==> config.mk <==
export PLATFORM = ihp-sg13g2
export DESIGN_NAME = fc_ctrl
export DESIGN_NICKNAME = d
export VERILOG_FILES = /design/src/rtl/fc_ctrl.sv
export SDC_FILE = /design/constraint.sdc
export NUM_CORES = 2
export LEC_CHECK = 0
export BUFFER_PORTS_ARGS = -buffer_cell sg13g2_buf_2
export CAP_MARGIN = 20
export CELL_PAD_IN_SITES_DETAIL_PLACEMENT = 0
export CELL_PAD_IN_SITES_GLOBAL_PLACEMENT = 2
export CORE_MARGIN = 17
export CORE_UTILIZATION = 37
export CTS_CLUSTER_DIAMETER = 150
export DETAILED_ROUTE_END_ITERATION = 7
export GPL_TIMING_DRIVEN = 0
export PLACE_DENSITY = 0.88
export SYNTH_ARGS = -nofsm -noshare
export SYNTH_HDL_FRONTEND = slang
export SYNTH_SLANG_ARGS = --single-unit
==> constraint.sdc <==
create_clock -name clk -period 42.3 [get_ports clk]
set_clock_uncertainty 0.2 [all_clocks]
set_input_delay 8.46 -clock clk [delete_from_list [all_inputs] [get_ports clk]]
set_output_delay 8.46 -clock clk [all_outputs]
set_load 0.1 [all_outputs]
==> src/rtl/fc_ctrl.sv <==
// Frame sequencer around the fully connected layer: serial word load, launch pulse,
// result snapshot and a one-compare-per-cycle signed argmax.
module fc_ctrl #(
    parameter int data_width  = 16,
    parameter int numofinput  = 100,
    parameter int numofoutput = 10,
    parameter int idx_width   = 4
) (
    input  logic                              clk,
    input  logic                              rst,
    input  logic                              in_valid,
    input  logic [data_width-1:0]             in_data,
    output logic                              in_ready,
    output logic [numofinput*data_width-1:0]  i_fc,
    output logic                              start_flag,
    input  logic                              over_flag,
    input  logic [numofoutput*data_width-1:0] f_fc,
    output logic [idx_width-1:0]              class_idx,
    output logic [data_width-1:0]             max_value,
    output logic                              class_valid,
    output logic [2:0]                        dbg_state
);

    localparam int CW = (numofinput > 1) ? $clog2(numofinput) : 1;
    localparam int JW = (numofoutput > 1) ? $clog2(numofoutput) : 1;

    typedef enum logic [2:0] {
        S_LOAD   = 3'd0,
        S_START  = 3'd1,
        S_WAIT   = 3'd2,
        S_ARGMAX = 3'd3,
        S_DONE   = 3'd4
    } state_t;

    // Handshake: a word moves on a rising edge where in_valid && in_ready; in_ready is
    // high exactly in LOAD, and in_valid is ignored everywhere else.
    state_t                           state_q, state_d;
    logic [CW-1:0]                    cnt_q, cnt_d;
    logic [numofinput*data_width-1:0] i_fc_q, i_fc_d;
    logic [numofoutput*data_width-1:0] snap_q, snap_d;
    logic [data_width-1:0]            best_val_q, best_val_d;
    logic [idx_width-1:0]             best_idx_q, best_idx_d;
    logic [JW-1:0]                    j_q, j_d;
    logic                             start_q, start_d;
    logic                             valid_q, valid_d;
    logic [idx_width-1:0]             cidx_q, cidx_d;
    logic [data_width-1:0]            cmax_q, cmax_d;
    logic [data_width-1:0]            cand;

    always_ff @(posedge clk or posedge rst) begin
        if (rst) begin
            state_q    <= S_LOAD;
            cnt_q      <= '0;
            i_fc_q     <= '0;
            snap_q     <= '0;
            best_val_q <= '0;
            best_idx_q <= '0;
            j_q        <= '0;
            start_q    <= 1'b0;
            valid_q    <= 1'b0;
            cidx_q     <= '0;
            cmax_q     <= '0;
        end else begin
            state_q    <= state_d;
            cnt_q      <= cnt_d;
            i_fc_q     <= i_fc_d;
            snap_q     <= snap_d;
            best_val_q <= best_val_d;
            best_idx_q <= best_idx_d;
            j_q        <= j_d;
            start_q    <= start_d;
            valid_q    <= valid_d;
            cidx_q     <= cidx_d;
            cmax_q     <= cmax_d;
        end
    end

    always_comb begin
        state_d    = state_q;
        cnt_d      = cnt_q;
        i_fc_d     = i_fc_q;
        snap_d     = snap_q;
        best_val_d = best_val_q;
        best_idx_d = best_idx_q;
        j_d        = j_q;
        cand       = snap_q[j_q*data_width +: data_width];

        case (state_q)
            S_LOAD: begin
                if (in_valid) begin
                    i_fc_d[cnt_q*data_width +: data_width] = in_data;
                    if (cnt_q == CW'(numofinput - 1)) begin
                        cnt_d   = '0;
                        state_d = S_START;
                    end else begin
                        cnt_d = cnt_q + CW'(1);
                    end
                end
            end
            S_START: state_d = S_WAIT;
            S_WAIT: begin
                if (over_flag) begin
                    snap_d     = f_fc;
                    best_val_d = f_fc[data_width-1:0];
                    best_idx_d = '0;
                    j_d        = JW'(1);
                    state_d    = (numofoutput == 1) ? S_DONE : S_ARGMAX;
                end
            end
            S_ARGMAX: begin
                // Strictly greater only, so equal scores keep the earlier index.
                if ($signed(cand) > $signed(best_val_q)) begin
                    best_val_d = cand;
                    best_idx_d = idx_width'(j_q);
                end
                j_d = j_q + JW'(1);
                if (j_q == JW'(numofoutput - 1)) begin
                    state_d = S_DONE;
                end
            end
            S_DONE:  state_d = S_LOAD;
            default: state_d = S_LOAD;
        endcase

        // Outputs are registered against the state being entered so they line up with it.
        start_d = (state_d == S_START);
        valid_d = (state_d == S_DONE);
        cidx_d  = valid_d ? best_idx_d : cidx_q;
        cmax_d  = valid_d ? best_val_d : cmax_q;
    end

    assign in_ready    = (state_q == S_LOAD);
    assign i_fc        = i_fc_q;
    assign start_flag  = start_q;
    assign class_valid = valid_q;
    assign class_idx   = cidx_q;
    assign max_value   = cmax_q;
    assign dbg_state   = state_q;

endmodule

==> ihp-sg13g2_excerpts/config.mk <==
# From ihp-sg13g2/config.mk (excerpt)
# A value set with ?= is a default, which the design's own settings replace.
export DONT_USE_CELLS += \
sg13g2_lgcp_1 \
sg13g2_sighold \
sg13g2_slgcp_1 \
sg13g2_dfrbp_2
export CORE_MARGIN ?= 17.5
export PLACE_DENSITY ?= 0.65
export MIN_ROUTING_LAYER    ?= Metal2
export MAX_ROUTING_LAYER    ?= Metal5
==> ihp-sg13g2_excerpts/tech.lef <==
# From ihp-sg13g2/lef/sg13g2_tech.lef (excerpt)
LAYER Metal2
  TYPE ROUTING ;
  DIRECTION VERTICAL ;
  PITCH 0.48 ;
  WIDTH 0.20 ;
END Metal2
LAYER Metal3
  TYPE ROUTING ;
  DIRECTION HORIZONTAL ;
  PITCH 0.42 ;
  WIDTH 0.20 ;
END Metal3
LAYER Metal4
  TYPE ROUTING ;
  DIRECTION VERTICAL ;
  PITCH 0.48 ;
  WIDTH 0.20 ;
END Metal4
LAYER Metal5
  TYPE ROUTING ;
  DIRECTION HORIZONTAL ;
  PITCH 0.42 ;
  WIDTH 0.20 ;
END Metal5
# From ihp-sg13g2/lef/sg13g2_stdcell.lef (excerpt)
SITE CoreSite
  CLASS CORE ;
  SIZE 0.48 BY 3.78 ;
END CoreSite
==> ihp-sg13g2_excerpts/setRC.tcl <==
# From ihp-sg13g2/setRC.tcl (excerpt)
# Resistance in kohm and capacitance in pF, per um of wire. Final timing uses extracted values instead.
set_layer_rc -layer Metal2 -resistance 2.53519E-03 -capacitance 1.69121E-04
set_layer_rc -layer Metal3 -resistance 1.54329E-03 -capacitance 1.82832E-04
set_layer_rc -layer Metal4 -resistance 6.31424E-04 -capacitance 1.66454E-04
set_layer_rc -layer Metal5 -resistance 6.84051E-04 -capacitance 8.57431E-05
set_wire_rc -signal -resistance 2.07259E-03 -capacitance 1.73072E-04
set_wire_rc -clock -resistance 2.48603E-03 -capacitance 1.44812E-04
==> ihp-sg13g2_excerpts/cells.lib <==
/* Excerpt of the cell library that the flow read, with its values unchanged. Cells: for some kinds
   of gate, the type with the most total area after synthesis. It also covers part of the worst
   setup path after synthesis. Delay tables are given for some arcs of that path. The other tables
   are samples, cut to their first index points. Everything else is left out. */
/* ihp-sg13g2/lib/sg13g2_stdcell_typ_1p20V_25C.lib */
library (sg13g2_stdcell_typ_1p20V_25C) {
  delay_model : table_lookup;
  capacitive_load_unit (1,pf);
  leakage_power_unit : "1pW";
  time_unit : "1ns";
  voltage_unit : "1V";
  input_threshold_pct_fall : 50;
  input_threshold_pct_rise : 50;
  nom_temperature : 25;
  nom_voltage : 1.2;
  output_threshold_pct_fall : 50;
  output_threshold_pct_rise : 50;
  slew_lower_threshold_pct_fall : 20;
  slew_lower_threshold_pct_rise : 20;
  slew_upper_threshold_pct_fall : 80;
  slew_upper_threshold_pct_rise : 80;
  operating_conditions (sg13g2_stdcell_typ_1p20V_25C) {
    process : 1;
    temperature : 25;
    voltage : 1.2;
  }
  power_lut_template (POWER_7x7ds1) {
    variable_1 : input_transition_time;
    variable_2 : total_output_net_capacitance;
  }
  lu_table_template (TIMING_DELAY_7x7ds1) {
    variable_1 : input_net_transition;
    variable_2 : total_output_net_capacitance;
  }
  power_lut_template (passive_POWER_7x1ds1) {
    variable_1 : input_transition_time;
  }
  cell (sg13g2_dfrbpq_1) {
    area : 48.9888;
    cell_leakage_power : 510.516;
    pin (Q) {
      direction : "output";
      function : "IQ";
      timing () {
        related_pin : "CLK";
        timing_sense : non_unate;
        timing_type : rising_edge;
        cell_fall (TIMING_DELAY_7x7ds1) {
          index_1 ("0.0186, 0.0966, 0.174, 0.3294, 0.6408, 1.263, 2.5074");
          index_2 ("0.001, 0.0234, 0.039, 0.0648, 0.108, 0.18, 0.3");
          values ( \
            "0.154285, 0.209118, 0.243731, 0.300859, 0.396453, 0.555453, 0.820278", \
            "0.191894, 0.246853, 0.281603, 0.338701, 0.434144, 0.593605, 0.857955", \
            "0.217177, 0.272107, 0.306819, 0.363899, 0.459339, 0.618299, 0.883161", \
            "0.253708, 0.308658, 0.343414, 0.400468, 0.495945, 0.654813, 0.919667", \
            "0.304544, 0.359502, 0.394272, 0.451322, 0.546755, 0.705678, 0.97054", \
            "0.373717, 0.428682, 0.463415, 0.520528, 0.615938, 0.774976, 1.03977", \
            "0.460282, 0.51517, 0.549932, 0.607023, 0.702482, 0.861511, 1.12629" \
          );
        }
      }
    }
    pin (CLK) {
      direction : "input";
      capacitance : 0.00276968;
      internal_power () {
        rise_power (passive_POWER_7x1ds1) {
          index_1 ("0.0186, 0.0966, 0.174");
          values ( \
            "0.0110468, 0.0106605, 0.0106869" \
          );
        }
      }
    }
    pin (D) {
      direction : "input";
      capacitance : 0.00141962;
    }
    pin (RESET_B) {
      direction : "input";
      capacitance : 0.00508666;
    }
    ff (IQ,IQN) {
      clear : "RESET_B'";
      clocked_on : "CLK";
      next_state : "D";
    }
  }
  cell (sg13g2_mux2_1) {
    area : 18.144;
    cell_leakage_power : 246.339;
    pin (X) {
      direction : "output";
      function : "(!S*A0)+(S*A1)";
    }
    pin (A0) {
      direction : "input";
      capacitance : 0.00278055;
    }
    pin (A1) {
      direction : "input";
      capacitance : 0.00288461;
    }
    pin (S) {
      direction : "input";
      capacitance : 0.00505031;
    }
  }
  cell (sg13g2_nand2_1) {
    area : 7.2576;
    cell_leakage_power : 81.2456;
    pin (Y) {
      direction : "output";
      function : "!(A*B)";
    }
    pin (A) {
      direction : "input";
      capacitance : 0.00288593;
    }
    pin (B) {
      direction : "input";
      capacitance : 0.00297812;
    }
  }
  cell (sg13g2_nor3_1) {
    area : 9.072;
    pin (Y) {
      direction : "output";
      function : "!(A+B+C)";
      timing () {
        related_pin : "B";
        timing_sense : negative_unate;
        timing_type : combinational;
        cell_rise (TIMING_DELAY_7x7ds1) {
          index_1 ("0.0186, 0.0966, 0.174, 0.3294, 0.6408, 1.263, 2.5074");
          index_2 ("0.001, 0.0234, 0.039, 0.0648, 0.108, 0.18, 0.3");
          values ( \
            "0.0713288, 0.270165, 0.406929, 0.632144, 1.00944, 1.63824, 2.68612", \
            "0.0964829, 0.298894, 0.436026, 0.66196, 1.03993, 1.66866, 2.71678", \
            "0.112423, 0.325133, 0.462346, 0.688677, 1.06671, 1.69619, 2.74478", \
            "0.133441, 0.375226, 0.51581, 0.743072, 1.12124, 1.75103, 2.80035", \
            "0.161297, 0.45986, 0.614888, 0.851935, 1.23404, 1.86441, 2.91316", \
            "0.203621, 0.587076, 0.772111, 1.03961, 1.44614, 2.08793, 3.13766", \
            "0.268895, 0.768212, 1.00489, 1.33168, 1.80298, 2.50073, 3.58586" \
          );
        }
      }
    }
    pin (A) {
      direction : "input";
      capacitance : 0.00301098;
    }
    pin (B) {
      direction : "input";
      capacitance : 0.00302226;
    }
    pin (C) {
      direction : "input";
      capacitance : 0.00289876;
    }
  }
  cell (sg13g2_o21ai_1) {
    area : 9.072;
    cell_leakage_power : 126.64;
    pin (Y) {
      direction : "output";
      function : "!((A1+A2)*B1)";
      internal_power () {
        related_pin : "B1";
        rise_power (POWER_7x7ds1) {
          index_1 ("0.0186, 0.0966");
          index_2 ("0.001, 0.0234, 0.039");
          values ( \
            "0.00172614, 0.00224959, 0.00224182", \
            "0.00156982, 0.00200902, 0.00204874" \
          );
        }
      }
    }
    pin (A1) {
      direction : "input";
      capacitance : 0.00337155;
    }
    pin (A2) {
      direction : "input";
      capacitance : 0.0033406;
    }
    pin (B1) {
      direction : "input";
      capacitance : 0.00320963;
    }
  }
}
# --- The excerpt's cells in the synthesized netlist ---
synth_cell_usage:
  columns: ["lib_cell", "n", "total_area_um2"]
  rows:
  - ["dfrbpq_1", 1815, 88914.7]
  - ["o21ai_1", 1230, 11158.6]
  - ["nand2_1", 1441, 10458.2]
  - ["mux2_1", 562, 10196.9]
  - ["nor3_1", 78, 707.6]
  - ["other types (31)", 1321, 13360.8]
  - ["all cells", 6447, 134796.8]

# --- Slew, load and delay along the worst setup path after synthesis ---
# OpenSTA, ideal clock, no wires.
synth_launch:
  path_type: "reg-to-output"
  launch_clock_arrival_ns: 0.0000
synth_path_arcs:
  columns: ["lib_cell", "arc", "edge_in_out", "input_transition_ns", "fanout", "load_pF", "cell_delay_ns"]
  rows:
  - ["dfrbpq_1", "CLK to Q", "rise to fall", 0.0000, 2, 0.1022, 0.3747]
  - ["buf_1", "A to X", "fall to fall", 0.3140, 6, 0.0172, 0.1744]
  - ["nor3_1", "B to Y", "fall to rise", 0.0678, 3, 0.1057, 1.0085]
synth_capture:
  arrival_time_ns: 1.5576
  t_required_ns: 33.6400
  setup_slack_ns: 32.0824

==> impl_metrics.tcl <==
set metrics [dict create \
    outcome "complete, but fails checks" \
    violations "max-fanout violations" \
    ys_ff_latch 1815 \
    htreeDepth 6 \
    grt_pass1_vias 64200 \
    cts_resized 0 \
    max_freq_mhz 88.6 \
    dr_total_vias 68400 \
    dr_wl_metal3_um 298000 \
    cp_cell_sequence "buf_1 -> buf_1 -> nand2_1 -> buf_1 -> buf_1 -> buf_1 -> buf_1 -> o21ai_1" \
    crit_slowest_cell "buf_1" \
    die_x_um 638 \
    max_slew_margin 0.466 \
    cpMostUsedCell "buf_1" \
    setup_viol 0 \
    seq_area_mm2 0.0889 \
    drc 0 \
    clk_latency_ps 460 \
    coreArea_mm2 0.362 \
    mostFrequentLayoutCells "1990 x buf_2, 1815 x dfrbpq_1, 1441 x nand2_1" \
    holdCritPathClass "reg -> reg" \
    drv_fanout 7 \
    taps 0 \
    cts.sinks 1815 \
    cts_root_buf "buf_16" \
    metal4RoutedLength_um 49700 \
    slew_violations 0 \
    fin_tns_setup_ps 0 \
    firstDrtPassIters 5 \
    p_leak_nw 13200 \
    fillers 20400 \
    multi_input_area_mm2 0.0384 \
    final_hold_viol_count 0 \
    portBuffers 1790 \
    syn2layout_area_growth_pct 27.9 \
    antenna_found_initial 20 \
    hpwl_um 522000 \
    worst_pin_slew_ps 1340 \
    critPathRequiredTime_ps 42420 \
    cts_made_buffers 310 \
    layout_commonest_cell "buf_2" \
    fin_nets 9535 \
    cts_max_path_buffers 4 \
    wl_um 623000 \
    slowest_delay_ps 650 \
    cp-end-kind "register" \
    synth-seq-area-share 0.660 \
    cts_tree "done" \
    grt_remaining_overflow 0 \
    synth_nets 6627 \
    hold_buffers 0 \
    metal2_length_um 268000 \
    synthesis.instances 6447 \
    startpoint_type "input pin" \
    worstPathMaxFanout 8 \
    wl_per_cell_um 66.2 \
    postCtsSetupRepairBufs 0 \
    powerDensity_mw_per_mm2 38.3 \
    fin_util 0.476 \
    maxCapViolCount 0 \
    fp.dieH_um 638 \
    ant_nets 0 \
    finalCritPeriodShare 0.267 \
    groute.usage.overall 0.188 \
    netlist_area_mm2 0.135 \
    drt_iter0_drc 7789 \
    grt_pass1_wl_um 781000 \
    dieArea_mm2 0.407 \
    globalplace.congestion 0.621 \
    yosysWarnings 1 \
    clk_pin_slew_ps 30 \
    rows 159 \
    avgSynthCellArea_um2 20.9 \
    start_util 0.372 \
    rsz0062_at_grt "no" \
    synth_cell_types 36 \
    ios 1806 \
    worstPathArrival_ps 11410 \
    grt_max_degree 17 \
    min_period_ps 11290 \
    ir_drop_uv 1330 \
    layout-drive-gt1-share 0.271 \
    path_class "in -> reg" \
    total_power_mw 6.60 \
    via_per_inst 7.27 \
]
## layout make-up
class                   count  share of cell area
diodes                     23            0.000726
plain buffers             710              0.0413
clock buffers             339              0.0891
clock inverters             2            0.000126
inverters                  68             0.00215
multi-input cells        3854               0.223
flip-flops and latches   1815               0.516
repair buffers           2596               0.128
## power breakdown
part	total, mW	switching (mW)	internal (mW)
Sequential	2.92	0.134	2.79
Combinational	1.92	1.47	0.443
Clock	1.77	0.589	1.16
Total	6.60	2.19	4.40
## worst max-delay path, delay by kind of cell
family / cells / cell delay, ps
buffers and inverters: 6 / 2430
AO/OA/AOI/OAI: 1 / 160
AND/OR/NAND/NOR: 1 / 310
## path summary, 6_finish.rpt
| kind | startpoint | to | slack (ps) | depth (start not counted) |
|---|---|---|---|---|
| min in group asynchronous | rst | i_fc[1519]$_DFFE_PP0P_ | 8670 | 3 |
| setup reg to reg | cnt_q[3]$_DFFE_PP0P_ | i_fc[1136]$_DFFE_PP0P_ | 38050 | 16 |
| hold reg to reg | i_fc[1162]$_DFFE_PP0P_ | i_fc[1162]$_DFFE_PP0P_ | 80 | 2 |
| setup / recovery | in_data[5] | i_fc[853]$_DFFE_PP0P_ | 31010 | 8 |
| hold / removal | i_fc[1162]$_DFFE_PP0P_ | i_fc[1162]$_DFFE_PP0P_ | 80 | 2 |
| max in group asynchronous | rst | i_fc[421]$_DFFE_PP0P_ | 31480 | 9 |
## per-layer routing
metal	share of wire	track usage	vias to the layer above
Metal1	-	-	29000
Metal2	0.43	0.408	35000
Metal3	0.48	0.326	4110
Metal4	0.080	0.0197	238
Metal5	0.011	0.00589	-
## registers in the layout, summed over array words and instances, names as in the netlist
name / cells
dbg_state: 3
start_flag: 1
best_idx_q: 4
i_fc: 1600
best_val_q: 16
class_idx: 4
snap_q: 160
max_value: 16
cnt_q: 7
j_q: 4
## cell families (layout without fill, tap and decap cells)
| group | after synthesis | count (layout) | share of synthesized area |
|---|---|---|---|
| multiplexers | 575 | 575 | 0.0793 |
| flip-flops | 1815 | 1815 | 0.660 |
| AO/OA/AOI/OAI | 1392 | 1392 | 0.0967 |
| AND/OR/NAND/NOR | 1868 | 1868 | 0.107 |
| XOR/XNOR | 19 | 19 | 0.00205 |
| other | 0 | 23 | 0 |
| buffers and inverters | 778 | 3715 | 0.0556 |
## per-stage QoR
step                area, um2  instances  hold slack, ps  setup WS [ps]
floorplan              135000       6447            69.2           3090
global placement       151000       8237            70.9          -9860
detailed placement     157000       9043            74.5          30410
CTS                    172000       9384            81.6          31040
global route           172000       9385            87.8          30960
finish                 172000       9407            80.3          31010
## cell usage after synthesis, drive strengths merged
master | count | area share
xnor2 | 18 | 0.0019
a21o | 69 | 0.0065
and2 | 39 | 0.0026
a22oi | 59 | 0.0047
nor3 | 84 | 0.0060
dfrbpq | 1815 | 0.66
nand2b | 37 | 0.0025
o21ai | 1230 | 0.083
nor2 | 113 | 0.0062
and3 | 7 | 0.00066
nand2 | 1458 | 0.079
buf | 710 | 0.053
nand3 | 69 | 0.0046
and4 | 1 | 0.00011
nor2b | 12 | 0.00083
or2 | 12 | 0.00081
nand3b | 1 | 0.000094
or3 | 7 | 0.00066
nand4 | 7 | 0.00057
a221oi | 8 | 0.00086
mux2 | 562 | 0.076
nor4 | 18 | 0.0017
inv | 68 | 0.0027
or4 | 3 | 0.00032
a21oi | 26 | 0.0018
xor2 | 1 | 0.00011
mux4 | 13 | 0.0037
(Power assumes the default switching activity.)
